$ cat src/rtl/mem_access_unit_if.sv
// mem_access_unit_if: req/ack data bus between the memory-access stage and memory
// Signals: bus_req_o, bus_we_o, bus_addr_o (word aligned), bus_sel_o (byte lanes),
//          bus_wdata_o driven by the master; bus_ack_i, bus_rdata_i driven by the slave.
interface mem_access_unit_if #(
    parameter int ADDR_W = 32
);
    logic              bus_req_o;
    logic              bus_we_o;
    logic [ADDR_W-1:0] bus_addr_o;
    logic [3:0]        bus_sel_o;
    logic [31:0]       bus_wdata_o;
    logic              bus_ack_i;
    logic [31:0]       bus_rdata_i;
    modport master (
        output bus_req_o, bus_we_o, bus_addr_o, bus_sel_o, bus_wdata_o,
        input  bus_ack_i, bus_rdata_i
    );
    modport slave (
        input  bus_req_o, bus_we_o, bus_addr_o, bus_sel_o, bus_wdata_o,
        output bus_ack_i, bus_rdata_i
    );
endinterface

$ cat src/rtl/mem_access_unit.sv
// mem_access_unit: load/store stage turning micro-ops into req/ack bus transactions
// Ports: clk, rst (sync, active-high); execute side valid_i, mem_op_i, addr_i,
//        store_data_i, wd_i, wreg_i, wdata_i; stall_o back to upstream; registered
//        write-back valid_o, wd_o, wreg_o, wdata_o plus align_err_o / bus_err_o pulses;
//        bus: master side of the data bus (req/we/addr/sel/wdata out, ack/rdata in).
module mem_access_unit #(
    parameter int ADDR_W     = 32,
    parameter int REG_ADDR_W = 5,
    parameter int TIMEOUT    = 16
) (
    input  logic                  clk,
    input  logic                  rst,
    input  logic                  valid_i,
    input  logic [3:0]            mem_op_i,
    input  logic [ADDR_W-1:0]     addr_i,
    input  logic [31:0]           store_data_i,
    input  logic [REG_ADDR_W-1:0] wd_i,
    input  logic                  wreg_i,
    input  logic [31:0]           wdata_i,
    output logic                  stall_o,
    output logic                  valid_o,
    output logic [REG_ADDR_W-1:0] wd_o,
    output logic                  wreg_o,
    output logic [31:0]           wdata_o,
    output logic                  align_err_o,
    output logic                  bus_err_o,
    mem_access_unit_if.master     bus
);
    localparam int CW = TIMEOUT > 1 ? $clog2(TIMEOUT + 1) : 1;

    typedef enum logic [1:0] {IDLE, BUS, DONE} state_t;

    state_t                state_q, state_d;
    logic [CW-1:0]         cnt_q, cnt_d;
    logic [3:0]            op_q, op_d;
    logic [1:0]            off_q, off_d;
    logic [ADDR_W-1:0]     addr_q, addr_d;
    logic [3:0]            sel_q, sel_d;
    logic                  we_q, we_d;
    logic [31:0]           bwdata_q, bwdata_d;
    logic                  valid_q, valid_d;
    logic [REG_ADDR_W-1:0] wd_q, wd_d;
    logic                  wreg_q, wreg_d;
    logic [31:0]           wdata_q, wdata_d;
    logic                  aerr_q, aerr_d;
    logic                  berr_q, berr_d;

    logic [1:0]  a;
    logic        is_b, is_h, is_w, is_st, is_mem, aligned, accept, misal, expired;
    logic [3:0]  sel_in;
    logic [31:0] wdata_in, sh, ld_data;

    assign a        = addr_i[1:0];
    assign is_b     = mem_op_i == 4'd1 || mem_op_i == 4'd2 || mem_op_i == 4'd9;
    assign is_h     = mem_op_i == 4'd3 || mem_op_i == 4'd4 || mem_op_i == 4'd10;
    assign is_w     = mem_op_i == 4'd5 || mem_op_i == 4'd11;
    assign is_st    = mem_op_i == 4'd9 || mem_op_i == 4'd10 || mem_op_i == 4'd11;
    assign is_mem   = is_b | is_h | is_w;
    assign aligned  = is_b | (is_h & ~a[0]) | (is_w & (a == 2'd0));
    assign accept   = state_q == IDLE && valid_i && aligned;
    assign misal    = state_q == IDLE && valid_i && is_mem && !aligned;
    assign sel_in   = is_b ? 4'b0001 << a : is_h ? (a[1] ? 4'b1100 : 4'b0011) : 4'b1111;
    assign wdata_in = is_b ? {4{store_data_i[7:0]}} : is_h ? {2{store_data_i[15:0]}} : store_data_i;

    // Timeout fires on the last permitted wait cycle; TIMEOUT = 0 never fires.
    assign expired  = TIMEOUT != 0 && cnt_q == CW'(TIMEOUT - 1);

    // Bring the addressed lane(s) down to bit 0, then extend per the latched op.
    assign sh       = bus.bus_rdata_i >> {off_q, 3'b000};
    assign ld_data  = op_q == 4'd1 ? {{24{sh[7]}}, sh[7:0]} :
                      op_q == 4'd2 ? {24'd0, sh[7:0]} :
                      op_q == 4'd3 ? {{16{sh[15]}}, sh[15:0]} :
                      op_q == 4'd4 ? {16'd0, sh[15:0]} : sh;

    assign stall_o         = accept || state_q == BUS;
    assign bus.bus_req_o   = state_q == BUS;
    assign bus.bus_we_o    = we_q;
    assign bus.bus_addr_o  = addr_q;
    assign bus.bus_sel_o   = sel_q;
    assign bus.bus_wdata_o = bwdata_q;
    assign valid_o         = valid_q;
    assign wd_o            = wd_q;
    assign wreg_o          = wreg_q;
    assign wdata_o         = wdata_q;
    assign align_err_o     = aerr_q;
    assign bus_err_o       = berr_q;

    always_comb begin
        state_d  = state_q;
        cnt_d    = cnt_q;
        op_d     = op_q;
        off_d    = off_q;
        addr_d   = addr_q;
        sel_d    = sel_q;
        we_d     = we_q;
        bwdata_d = bwdata_q;
        valid_d  = 1'b0;
        wd_d     = wd_q;
        wreg_d   = wreg_q;
        wdata_d  = wdata_q;
        aerr_d   = 1'b0;
        berr_d   = 1'b0;
        case (state_q)
            IDLE: begin
                if (accept) begin
                    state_d  = BUS;
                    cnt_d    = '0;
                    op_d     = mem_op_i;
                    off_d    = a;
                    addr_d   = {addr_i[ADDR_W-1:2], 2'b00};
                    sel_d    = sel_in;
                    we_d     = is_st;
                    bwdata_d = wdata_in;
                end else if (misal) begin
                    valid_d = 1'b1;
                    wd_d    = wd_i;
                    wreg_d  = 1'b0;
                    aerr_d  = 1'b1;
                end else begin
                    valid_d = valid_i;
                    wd_d    = wd_i;
                    wreg_d  = wreg_i;
                    wdata_d = wdata_i;
                end
            end
            BUS: begin
                // Inputs are held stable by stall_o, so wd_i/wreg_i are still this op's.
                if (bus.bus_ack_i) begin
                    state_d = DONE;
                    valid_d = 1'b1;
                    wd_d    = wd_i;
                    wreg_d  = we_q ? 1'b0 : wreg_i;
                    wdata_d = we_q ? wdata_q : ld_data;
                end else if (expired) begin
                    state_d = DONE;
                    valid_d = 1'b1;
                    wd_d    = wd_i;
                    wreg_d  = 1'b0;
                    berr_d  = 1'b1;
                end else begin
                    cnt_d = cnt_q + CW'(1);
                end
            end
            default: state_d = IDLE;
        endcase
    end

    always_ff @(posedge clk) begin
        if (rst) begin
            state_q  <= IDLE;
            cnt_q    <= '0;
            op_q     <= '0;
            off_q    <= '0;
            addr_q   <= '0;
            sel_q    <= '0;
            we_q     <= 1'b0;
            bwdata_q <= '0;
            valid_q  <= 1'b0;
            wd_q     <= '0;
            wreg_q   <= 1'b0;
            wdata_q  <= '0;
            aerr_q   <= 1'b0;
            berr_q   <= 1'b0;
        end else begin
            state_q  <= state_d;
            cnt_q    <= cnt_d;
            op_q     <= op_d;
            off_q    <= off_d;
            addr_q   <= addr_d;
            sel_q    <= sel_d;
            we_q     <= we_d;
            bwdata_q <= bwdata_d;
            valid_q  <= valid_d;
            wd_q     <= wd_d;
            wreg_q   <= wreg_d;
            wdata_q  <= wdata_d;
            aerr_q   <= aerr_d;
            berr_q   <= berr_d;
        end
    end
endmodule

$ cat src/flat_wrapper.sv
// flat-port wrapper written by rule: the top's interface ports become plain ports
module mem_access_unit_flat 
#(
    parameter int ADDR_W     = 32,
    parameter int REG_ADDR_W = 5,
    parameter int TIMEOUT    = 16
)
  (clk, rst, valid_i, mem_op_i, addr_i, store_data_i, wd_i, wreg_i, wdata_i, stall_o, valid_o, wd_o, wreg_o, wdata_o, align_err_o, bus_err_o, bus_bus_req_o, bus_bus_we_o, bus_bus_addr_o, bus_bus_sel_o, bus_bus_wdata_o, bus_bus_ack_i, bus_bus_rdata_i);
  mem_access_unit_if #(.ADDR_W(ADDR_W)) bus_i ();
  input  logic clk;
  input  logic rst;
  input  logic valid_i;
  input  logic [3:0] mem_op_i;
  input  logic [ADDR_W-1:0] addr_i;
  input  logic [31:0] store_data_i;
  input  logic [REG_ADDR_W-1:0] wd_i;
  input  logic wreg_i;
  input  logic [31:0] wdata_i;
  output logic stall_o;
  output logic valid_o;
  output logic [REG_ADDR_W-1:0] wd_o;
  output logic wreg_o;
  output logic [31:0] wdata_o;
  output logic align_err_o;
  output logic bus_err_o;
  output wire logic [$bits(bus_i.bus_req_o)-1:0] bus_bus_req_o;
  output wire logic [$bits(bus_i.bus_we_o)-1:0] bus_bus_we_o;
  output wire logic [$bits(bus_i.bus_addr_o)-1:0] bus_bus_addr_o;
  output wire logic [$bits(bus_i.bus_sel_o)-1:0] bus_bus_sel_o;
  output wire logic [$bits(bus_i.bus_wdata_o)-1:0] bus_bus_wdata_o;
  input wire logic [$bits(bus_i.bus_ack_i)-1:0] bus_bus_ack_i;
  input wire logic [$bits(bus_i.bus_rdata_i)-1:0] bus_bus_rdata_i;
  assign bus_bus_req_o = bus_i.bus_req_o;
  assign bus_bus_we_o = bus_i.bus_we_o;
  assign bus_bus_addr_o = bus_i.bus_addr_o;
  assign bus_bus_sel_o = bus_i.bus_sel_o;
  assign bus_bus_wdata_o = bus_i.bus_wdata_o;
  assign bus_i.bus_ack_i = bus_bus_ack_i;
  assign bus_i.bus_rdata_i = bus_bus_rdata_i;
  mem_access_unit #(.ADDR_W(ADDR_W), .REG_ADDR_W(REG_ADDR_W), .TIMEOUT(TIMEOUT)) u_core (.clk(clk), .rst(rst), .valid_i(valid_i), .mem_op_i(mem_op_i), .addr_i(addr_i), .store_data_i(store_data_i), .wd_i(wd_i), .wreg_i(wreg_i), .wdata_i(wdata_i), .stall_o(stall_o), .valid_o(valid_o), .wd_o(wd_o), .wreg_o(wreg_o), .wdata_o(wdata_o), .align_err_o(align_err_o), .bus_err_o(bus_err_o), .bus(bus_i));
endmodule
$ cat config.mk
export PLATFORM = asap7
export DESIGN_NAME = mem_access_unit_flat
export DESIGN_NICKNAME = d
export VERILOG_FILES = /design/src/rtl/mem_access_unit_if.sv /design/src/rtl/mem_access_unit.sv /design/src/flat_wrapper.sv
export SDC_FILE = /design/constraint.sdc
export NUM_CORES = 1
export LEC_CHECK = 0
export ABC_AREA = 1
export BUFFER_PORTS_ARGS = -buffer_cell BUFx4_ASAP7_75t_R
export CAP_MARGIN = 10
export CELL_PAD_IN_SITES_DETAIL_PLACEMENT = 0
export CELL_PAD_IN_SITES_GLOBAL_PLACEMENT = 1
export CORE_MARGIN = 0.75
export CORE_UTILIZATION = 25
export CORNER = WC
export DETAILED_ROUTE_END_ITERATION = 8
export PLACE_DENSITY = 0.58
export SYNTH_ARGS = -nofsm -noshare
export SYNTH_HDL_FRONTEND = slang
export SYNTH_SLANG_ARGS = --single-unit
export TNS_END_PERCENT = 1
$ cat constraint.sdc
# times in ps, capacitances in fF
create_clock -name clk -period 850 [get_ports clk]
set_input_delay 212.5 -clock clk [delete_from_list [all_inputs] [get_ports clk]]
set_output_delay 212.5 -clock clk [all_outputs]
set_load 1 [all_outputs]
==> flow_metrics.py, run 1 <==
metrics = {
    "run_status": {
        "outcome": "finished clean",
    },
    "timing": {
        "tightest_slew_ps": 236,
        "period_needed_ps": 734,
        "max_freq_mhz": 1360,
        "rsz0062_at_grt": "no",
        "post-route-period-util_pct": 86.4,
        "skew_ps": 9.13,
        "setup_tns_ps": 0,
        "relSlewSlack_pct": 26.2,
        "drv_slew": 0,
        "hold_violations": 0,
        "worst_slack_ps": 116,
        "setup_violations": 0,
    },
    "synthesis": {
        "synthCells": 929,
        "synth_compound_area_share_pct": 36.7,
        "avgSynthCellArea_um2": 0.116,
        "yosysWarningCount": 1,
        "yosysSeqAreaShare_pct": 32.6,
        "syn-cell-area_um2": 108,
        "synthFlopType": "DFFHQNx1",
        "ys_ff_latch": 121,
        "synth_top_area_share_pct": 32.6,
        "synthTopCellsByArea": "DFFHQNx1 (33%), OA21x2 (11%), AOI21x1 (8.2%)",
        "synth_adder_area_share_pct": 0,
        "synth-simple-area-share_pct": 19.1,
        "synth_comb_area_leader": "compound AO/OA/AOI/OAI gates",
        "yosysUniqueCellTypes": 28,
        "yosysTopAreaCell": "DFFHQNx1",
        "synthArstFlopShare_pct": 0,
        "synth_xor_area_share_pct": 0.148,
    },
    "placement": {
        "post-place-ws_ps": 109,
        "globalplace.congestion": 0.547,
        "dp_hpwl_um": 2350,
        "numPortBuffers": 251,
    },
    "hold_path": {
        "whs_path_depth": 1,
        "hold_path.class": "register to register",
    },
    "die": {
        "core.rowCount": 76,
        "dieArea_um2": 498,
        "initial_core_util_pct": 25.4,
        "die_h_um": 22.3,
        "core_area_um2": 427,
        "io_pins": 254,
        "die_w_um": 22.3,
    },
    "detailed_routing": {
        "wl_m2_um": 1240,
        "vias": 8453,
        "wl_per_cell_um": 2.38,
        "initialDrtViolationCount": 74,
        "viasPerCell": 6.43,
        "final_antenna_net_count": 0,
        "drt_pass1_iterations": 4,
        "route.m4.wl_um": 364,
        "dr_wl_m3_um": 1410,
        "drt-total-wl_um": 3120,
        "drc": 0,
    },
    "grt": {
        "grt_pass1_wl_um": 4720,
        "grt_max_degree": 78,
        "grt_util_m4_pct": 4.63,
        "grtUsagem3_pct": 14.3,
        "grt_usage_pct": 7.70,
        "grt_overflow": 0,
        "busiest_layer": "M2",
        "m2_usage_pct": 16.5,
        "grt_pass1_vias": 8313,
    },
    "final_layout": {
        "diodes": 0,
        "syn_to_final_growth_pct": 29.3,
        "final_nets": 1293,
        "layout-drive-gt1-share_pct": 38.2,
        "fill_cells": 2152,
    },
    "clock_network": {
        "cts_htree_levels": 4,
        "hold_buffers": 0,
        "cts_resized": 0,
        "insertion_delay_ps": 128,
        "clk_pin_slew_ps": 22,
        "cts_setup_buffers": 0,
        "cts_sinks": 121,
        "cts_buffer_depth": 2,
        "clock-root-buffer": "BUFx4",
        "cts_tree": "built",
        "cts_buffers": 17,
    },
    "worst_setup_path": {
        "critPathMaxFanout": 4,
        "endpoint_kind": "output pin",
        "crit_arrival_ps": 522,
        "start_kind": "input pin",
        "reg2reg_depth": 8,
        "crit_type": "input pin to output pin",
        "required_ps": 638,
    },
    "job": {
        "maxCapViolations": 0,
    },
    "power_and_ir_drop": {
        "powerDensity_nw_per_um2": 3030,
        "ir_drop_uv": 1140,
        "power_leakage_nw": 1860,
        "total_power_w": 0.000423,
    },
}
-- sequential cells by signal, summed over array words and instances (netlist names) --
| signal | cells |
|---|---|
| u_core.align_err_o | 1 |
| u_core.bus.bus_addr_o | 30 |
| u_core.bus.bus_sel_o | 4 |
| u_core.bus.bus_wdata_o | 32 |
| u_core.bus.bus_we_o | 1 |
| u_core.bus_err_o | 1 |
| u_core.cnt_q | 5 |
| u_core.off_q | 2 |
| u_core.op_q | 4 |
| u_core.state_q | 2 |
| u_core.valid_o | 1 |
| u_core.wd_o | 5 |
| u_core.wdata_o | 32 |
| u_core.wreg_o | 1 |
-- area by class of cell --
class	count	area (um^2)	share of cell area, %
multi-input combinational	577	60.6	43.3
timing repair buffer	269	27.2	19.5
inverter	163	7.23	5.17
tie	2	0.0875	0.0625
sequential	121	35.3	25.2
tap	152	4.43	3.17
clock inverter	4	0.321	0.229
clock buffer	27	4.71	3.37
-- kinds of logic (layout without fill, tap and decap cells) --
kind of cell | Yosys count | in the layout
AO/OA/AOI/OAI | 361 | 361
flip-flops | 121 | 121
buffers and inverters | 230 | 463
XOR/XNOR | 1 | 1
other | 1 | 2
AND/OR/NAND/NOR | 215 | 215
-- final timing paths --
path	startpoint	to	slack (ps)
setup / recovery	mem_op_i[3]	stall_o	116
hold / removal	u_core.bus.bus_wdata_o[4]$_SDFFE_PP0P_	u_core.bus.bus_wdata_o[4]$_SDFFE_PP0P_	78
setup reg to reg	u_core.state_q[1]$_SDFFE_PP0P_	u_core.wdata_o[1]$_SDFFE_PP0P_	258
hold reg to reg	u_core.bus.bus_wdata_o[4]$_SDFFE_PP0P_	u_core.bus.bus_wdata_o[4]$_SDFFE_PP0P_	78
-- cells in the mapped netlist, types with 4 or more instances --
library cell / instances
AO21x1: 65
AOI21x1: 76
NOR2x1: 84
BUFx2: 63
OA21x2: 114
OAI22x1: 20
AO22x1: 4
AND2x2: 16
AND4x1: 4
AND3x1: 5
NOR3x1: 17
NAND2x1: 79
OAI21x1: 68
DFFHQNx1: 121
INVx1: 160
AOI22x1: 11
-- layer usage --
layer,vias up,part of all wire (%)
M7,-,0
M6,0,0
M5,2,3.6
M4,124,12
M3,434,45
M2,4449,40
M1,3444,-
-- layout by cell type (no fill, tap or decap) --
cell type  instances
INVx2              5
NAND2x1           79
BUFx3              2
OA21x2           114
BUFx5              4
TIELOx1            2
OR3x1              2
AOI21x1           76
AO22x1             4
NAND2x2            1
AOI22x1           11
AOI211x1           3
BUFx10            19
INVx5              1
DFFHQNx2           2
AND3x1             5
INVx1            157
DFFHQNx1         119
NAND3x2            1
AND4x1             4
AND2x2            16
AND5x1             1
BUFx4            252
NOR2x1            84
NOR3x1            17
NAND3x1            2
NOR2x2             3
OAI21x1           68
AO21x1            65
INVx3              4
BUFx4f             5
BUFx6f             1
BUFx2             13
OAI22x1           20
XNOR2x2            1
-- power breakdown --
group | leakage [nW] | internal (W) | switching, W
Clock | 98.5 | 0.0000882 | 0.0000561
Sequential | 329 | 0.000149 | 0.00000468
Combinational | 1430 | 0.0000615 | 0.0000621
Total | 1860 | 0.000299 | 0.000123
-- critical path: stages --
cell and delay (ps):
BUFx4 40, INVx1 28, NOR2x1 30, NAND2x1 45, INVx1 27, OAI21x1 28
AOI21x1 29, INVx3 17, NAND2x1 16, BUFx4 48
-- metrics by stage --
| stage | std cells | util, % | hold WS, ps | area (um^2) |
|---|---|---|---|---|
| 2_1_floorplan | 930 | - | 75.6 | 108 |
| 3_3_place_gp | 1284 | 31.6 | 77.8 | 135 |
| 3_5_place_dp | 1284 | 31.6 | 78.1 | 135 |
| 4_1_cts | 1315 | 32.8 | 79.2 | 140 |
| 5_1_grt | 1315 | 32.8 | 82.3 | 140 |
| 6_report | 1315 | 32.8 | 77.7 | 140 |
Power figures use the tool's default switching activity.
==> run 2, diff against run 1 <==
--- a/config.mk
+++ b/config.mk
@@ -11,11 +11,11 @@
 export CELL_PAD_IN_SITES_DETAIL_PLACEMENT = 0
 export CELL_PAD_IN_SITES_GLOBAL_PLACEMENT = 1
 export CORE_MARGIN = 0.75
-export CORE_UTILIZATION = 25
+export CORE_UTILIZATION = 40
 export CORNER = WC
 export DETAILED_ROUTE_END_ITERATION = 8
-export PLACE_DENSITY = 0.58
+export PLACE_DENSITY = 0.83
+export RECOVER_POWER = 50
 export SYNTH_ARGS = -nofsm -noshare
 export SYNTH_HDL_FRONTEND = slang
 export SYNTH_SLANG_ARGS = --single-unit
-export TNS_END_PERCENT = 1
==> run 2 against run 1 <==
Net effect: the flow now finishes with violations (slew limit); global-route usage up 2.3 points; via count up 1.8%; critical path depth up 1; hold slack better by 0.18 ps; die area down 35%; sequential share of layout area down 0.14 points; first-iteration DRC count up 78%; total power up 2.2%; worst setup slack worse by 19 ps; combinational power about the same.
==> flow_metrics.py, run 2 (same netlist as run 1, synthesis figures left out) <==
metrics = {
    "run_status": {
        "outcome": "finished with violations",
        "violations": "slew limit",
    },
    "hold_path": {
        "whs_path_depth": 1,
        "min_from": "u_core.bus.bus_wdata_o[3]$_SDFFE_PP0P_",
        "hold_path.class": "register to register",
        "holdPathEnd": "u_core.bus.bus_wdata_o[3]$_SDFFE_PP0P_",
    },
    "worst_setup_path": {
        "endpoint_kind": "register",
        "crit_top_cell": "NAND2x1",
        "path_cells": "BUFx4 > INVx1 > NOR2x1 > NAND2x1 > NAND2x1 > OAI21x1 > AOI21x1 > BUFx2 > NOR3x1 > NAND2x1 > AOI21x1",
        "crit_buf_inv": 3,
        "start_kind": "input pin",
        "critPathMaxFanout": 77,
        "r2r_setup_slack_ps": 180,
        "slowest_stage": "BUFx2",
        "crit_arrival_ps": 852,
        "reg2reg_depth": 7,
        "rr_endpoint": "u_core.wd_o[4]$_SDFFE_PP0P_",
        "crit_type": "input pin to register",
        "crit_family": "simple AND/OR/NAND/NOR gates",
        "required_ps": 949,
        "max_stage_delay_ps": 196,
        "r2r_start": "u_core.state_q[1]$_SDFFE_PP0P_",
    },
    "grt": {
        "grt_pass1_wl_um": 4120,
        "grt_pass1_vias": 8103,
        "grt_overflow": 0,
        "grt_usage_pct": 10.1,
        "grt_max_degree": 78,
    },
    "detailed_routing": {
        "drt_pass1_iterations": 3,
        "drc": 0,
        "drt-total-wl_um": 2660,
        "viasPerCell": 6.69,
        "final_antenna_net_count": 0,
        "initialDrtViolationCount": 132,
        "vias": 8604,
        "wl_per_cell_um": 2.06,
    },
    "clock_network": {
        "cts_htree_levels": 4,
        "clk_pin_slew_ps": 23,
        "clock-root-buffer": "BUFx4",
        "cts_setup_buffers": 0,
        "hold_buffers": 0,
        "insertion_delay_ps": 123,
        "cts_buffer_depth": 2,
        "cts_sinks": 121,
        "cts_buffers": 17,
        "cts_tree": "built",
        "cts_resized": 0,
    },
    "die": {
        "die_w_um": 17.9,
        "core.rowCount": 60,
        "die_h_um": 17.9,
        "io_pins": 254,
        "initial_core_util_pct": 40.7,
        "dieArea_um2": 322,
        "core_area_um2": 266,
    },
    "power_and_ir_drop": {
        "p_comb_share_pct": 28.9,
        "powerDensity_nw_per_um2": 3080,
        "power_leakage_nw": 1860,
        "ir_drop_uv": 1760,
        "p_clk_share_pct": 35.7,
        "swShare_pct": 30.8,
        "cell_internal_pwr_w": 0.000298,
        "seq_power_share_pct": 35.4,
        "power.net_switching_w": 0.000133,
        "total_power_w": 0.000433,
    },
    "timing": {
        "hold_violations": 0,
        "setup_tns_ps": 0,
        "tightest_slew_ps": 419,
        "post-route-period-util_pct": 88.5,
        "drv_slew": 78,
        "relSlewSlack_pct": -30.9,
        "period_needed_ps": 753,
        "rsz0062_at_grt": "no",
        "max_freq_mhz": 1330,
        "setup_violations": 0,
        "skew_ps": 7.56,
    },
    "final_layout": {
        "syn_to_final_growth_pct": 30.0,
        "layout.area.seq_um2": 35.3,
        "diodes": 0,
        "final_cell_mix": "BUFx4 (251), INVx1 (160), DFFHQNx1 (119)",
        "final_cells": 1286,
        "fill_cells": 1481,
        "final_common_cell": "BUFx4",
        "final_core_utilization_pct": 52.9,
        "design_area_um2": 141,
        "final_nets": 1295,
        "layout-drive-gt1-share_pct": 38.1,
        "multiInputGateArea_um2": 60.6,
    },
    "placement": {
        "numPortBuffers": 251,
        "dp_hpwl_um": 1990,
        "globalplace.congestion": 0.554,
        "placed_cells": 1254,
        "dpl_cell_area_um2": 134,
    },
    "job": {
        "maxCapViolations": 0,
    },
}
[run 2: worst max path at each step]
stage / startpoint / endpoint / slack [ps] / depth (start not counted)
detailed placement: mem_op_i[1] / u_core.wreg_o$_SDFFE_PP0P_ / 85 / 12
global route: mem_op_i[2] / u_core.wd_o[4]$_SDFFE_PP0P_ / 62 / 11
global placement: mem_op_i[1] / u_core.wreg_o$_SDFFE_PP0P_ / 95 / 12
finish: mem_op_i[2] / u_core.wd_o[4]$_SDFFE_PP0P_ / 97 / 11
floorplan: mem_op_i[0] / stall_o / 108 / 9
CTS: u_core.state_q[1]$_SDFFE_PP0P_ / bus_bus_req_o / 109 / 4
[run 2: final cells by class]
cell class,instances,area share [%]
repair buffers,271,19.3
multi-input cells,577,43.1
flip-flops and latches,121,25.1
clock buffers,19,2.85
well taps,120,2.49
inverters,163,5.11
clock inverters,13,2.05
tie cells,2,0.0622
[run 2: per-stage QoR]
step | setup slack (ps) | hold WS, ps
final | 97.4 | 77.9
after CTS | 109 | 78.3
after floorplan | 108 | 75.6
after global placement | 95.2 | 78.1
after global routing | 62.1 | 81.8
after detailed placement | 84.7 | 78.2
[run 2: layer usage]
layer	up-vias	routed length, um	track usage [%]
M7	-	0	0
M6	0	0	0
M5	0	101	3.02
M4	124	363	5.90
M3	521	1160	17.9
M2	4510	1030	22.8
M1	3449	-	-
[run 2: power groups by stage]
stage / combinational, W / clock [W] / sequential [W]
after detailed placement: 0.000125 / 0 / 0.000157
after global placement: 0.000125 / 0 / 0.000157
final: 0.000125 / 0.000154 / 0.000153
after CTS: 0.000126 / 0.000156 / 0.000153
after floorplan: 0.0000852 / 0 / 0.000157
after global routing: 0.000132 / 0.000162 / 0.000153
==> run 3, diff against run 2 <==
--- a/config.mk
+++ b/config.mk
@@ -6,7 +6,7 @@
 export NUM_CORES = 1
 export LEC_CHECK = 0
 export ABC_AREA = 1
-export BUFFER_PORTS_ARGS = -buffer_cell BUFx4_ASAP7_75t_R
+export BUFFER_PORTS_ARGS = -buffer_cell BUFx2_ASAP7_75t_R
 export CAP_MARGIN = 10
 export CELL_PAD_IN_SITES_DETAIL_PLACEMENT = 0
 export CELL_PAD_IN_SITES_GLOBAL_PLACEMENT = 1
==> run 3 against run 2 <==
Net effect: register-to-register slack improved by 2 ps; worst setup slack gained 12 ps; clock-buffer cell count increased by 3; largest power group unchanged; routed wire length fell by 2.6%; the run still ends with slew limit unresolved; highest routed layer unchanged; maximum frequency increased by 1.6%; clock power about the same.
==> flow_metrics.py, run 3 (same netlist as run 1, synthesis figures left out) <==
metrics = {
    "clock_network": {
        "cts_tree": "built",
        "cts_htree_levels": 4,
        "cts_setup_buffers": 0,
        "clk_pin_slew_ps": 22,
        "clock-root-buffer": "BUFx4",
        "cts_buffer_depth": 2,
        "insertion_delay_ps": 122,
        "cts_buffers": 17,
        "cts_sinks": 121,
        "hold_buffers": 0,
        "cts_resized": 0,
    },
    "die": {
        "initial_core_util_pct": 40.7,
        "io_pins": 254,
        "die_w_um": 17.9,
        "dieArea_um2": 322,
        "core.rowCount": 60,
        "core_area_um2": 266,
        "die_h_um": 17.9,
    },
    "power_and_ir_drop": {
        "powerDensity_nw_per_um2": 3200,
        "ir_drop_uv": 1400,
        "power_leakage_nw": 1600,
    },
    "detailed_routing": {
        "dr_wl_m3_um": 1100,
        "initialDrtViolationCount": 118,
        "drt-total-wl_um": 2590,
        "wl_per_cell_um": 2.02,
        "drt_pass1_iterations": 4,
        "viasPerCell": 6.56,
        "top_layer_used": "M5",
        "drc": 0,
        "final_antenna_net_count": 0,
        "vias": 8416,
        "wl_m2_um": 1010,
        "route.m4.wl_um": 361,
    },
    "timing": {
        "period_needed_ps": 740,
        "setup_tns_ps": 0,
        "setup_violations": 0,
        "skew_ps": 7.46,
        "max_freq_mhz": 1350,
        "hold_violations": 0,
        "relSlewSlack_pct": -102,
        "post-route-period-util_pct": 87.1,
        "tightest_slew_ps": 645,
        "rsz0062_at_grt": "no",
        "drv_slew": 137,
    },
    "hold_path": {
        "hold_path.class": "register to register",
    },
    "worst_setup_path": {
        "start_kind": "input pin",
        "required_ps": 948,
        "endpoint_kind": "register",
        "critPathMaxFanout": 77,
        "crit_arrival_ps": 838,
        "crit_type": "input pin to register",
    },
    "placement": {
        "globalplace.congestion": 0.550,
        "numPortBuffers": 251,
        "placed_cells": 1251,
        "dp_hpwl_um": 1960,
    },
    "final_layout": {
        "layout-drive-gt1-share_pct": 38.1,
        "final_cell_mix": "BUFx2 (266), INVx1 (158), DFFHQNx1 (119)",
        "final_common_cell": "BUFx2",
        "final_nets": 1292,
        "final_cells": 1283,
        "diodes": 0,
        "syn_to_final_growth_pct": 21.8,
    },
    "grt": {
        "grt_pass1_vias": 8030,
        "grt_max_degree": 78,
        "grt_overflow": 0,
        "grt_usage_pct": 9.73,
        "grt_pass1_wl_um": 4030,
    },
    "job": {
        "maxCapViolations": 0,
    },
    "run_status": {
        "violations": "slew limit",
        "outcome": "finished with violations",
    },
}
## run 3: cell count changes in the layout (fill, tap and decap cells not counted), sizes merged
cell and delta:
CKINVDC -7, INV +4
## run 3: per-stage QoR
| stage | hold WS [ps] | instance area [um^2] | utilization, % | total power (W) | setup WS (ps) |
|---|---|---|---|---|---|
| 4_1_cts | 78.7 | 132 | 49.6 | 0.000424 | 128 |
| 3_3_place_gp | 78.2 | 126 | 47.5 | 0.000271 | 133 |
| 2_1_floorplan | 75.6 | 108 | - | 0.000242 | 108 |
| 5_1_grt | 81.7 | 132 | 49.6 | 0.000436 | 69.6 |
| 6_report | 78.0 | 132 | 49.6 | 0.000422 | 110 |
| 3_5_place_dp | 78.6 | 126 | 47.5 | 0.000271 | 125 |
## run 3: final timing paths
kind / start / to / slack [ps] / depth (start not counted)
setup / recovery: mem_op_i[1] / u_core.wd_o[4]$_SDFFE_PP0P_ / 110 / 11
hold / removal: u_core.bus.bus_wdata_o[1]$_SDFFE_PP0P_ / u_core.bus.bus_wdata_o[1]$_SDFFE_PP0P_ / 78 / 1
setup reg to reg: u_core.state_q[1]$_SDFFE_PP0P_ / u_core.wd_o[4]$_SDFFE_PP0P_ / 182 / 7
hold reg to reg: u_core.bus.bus_wdata_o[1]$_SDFFE_PP0P_ / u_core.bus.bus_wdata_o[1]$_SDFFE_PP0P_ / 78 / 1
## run 3: area by class of cell
| cell class | count | area (um^2) |
|---|---|---|
| clock buffers | 22 | 4.59 |
| clock inverters | 10 | 0.948 |
| fillers | 1569 | 134 |
| inverters | 163 | 7.22 |
| multi-input cells | 577 | 60.6 |
| flip-flops and latches | 121 | 35.3 |
| well taps | 120 | 3.50 |
| tie cells | 2 | 0.0875 |
| repair buffers | 268 | 19.6 |
## run 3: where the power goes
| group | internal, W | total, W | leakage, nW | switching [W] |
|---|---|---|---|---|
| Sequential | 0.000149 | 0.000154 | 329 | 0.00000446 |
| Clock | 0.0000935 | 0.000155 | 111 | 0.0000610 |
| Combinational | 0.0000515 | 0.000114 | 1160 | 0.0000608 |
## run 3: critical path, cell delays in order
cell     delay [ps]
BUFx2            35
INVx2            27
NOR2x1           28
NAND2x1          28
NAND2x2          32
AOI21x1          25
AOI21x1          31
BUFx2           197
NOR3x1          150
NAND2x1          47
AOI21x1          20
## run 3: routing by layer
layer  global-route usage [%]  vias up
M7                          0        -
M6                          0        0
M5                       2.99        0
M4                       5.43      119
M3                       17.0      522
M2                       22.8     4332
M1                          -     3443
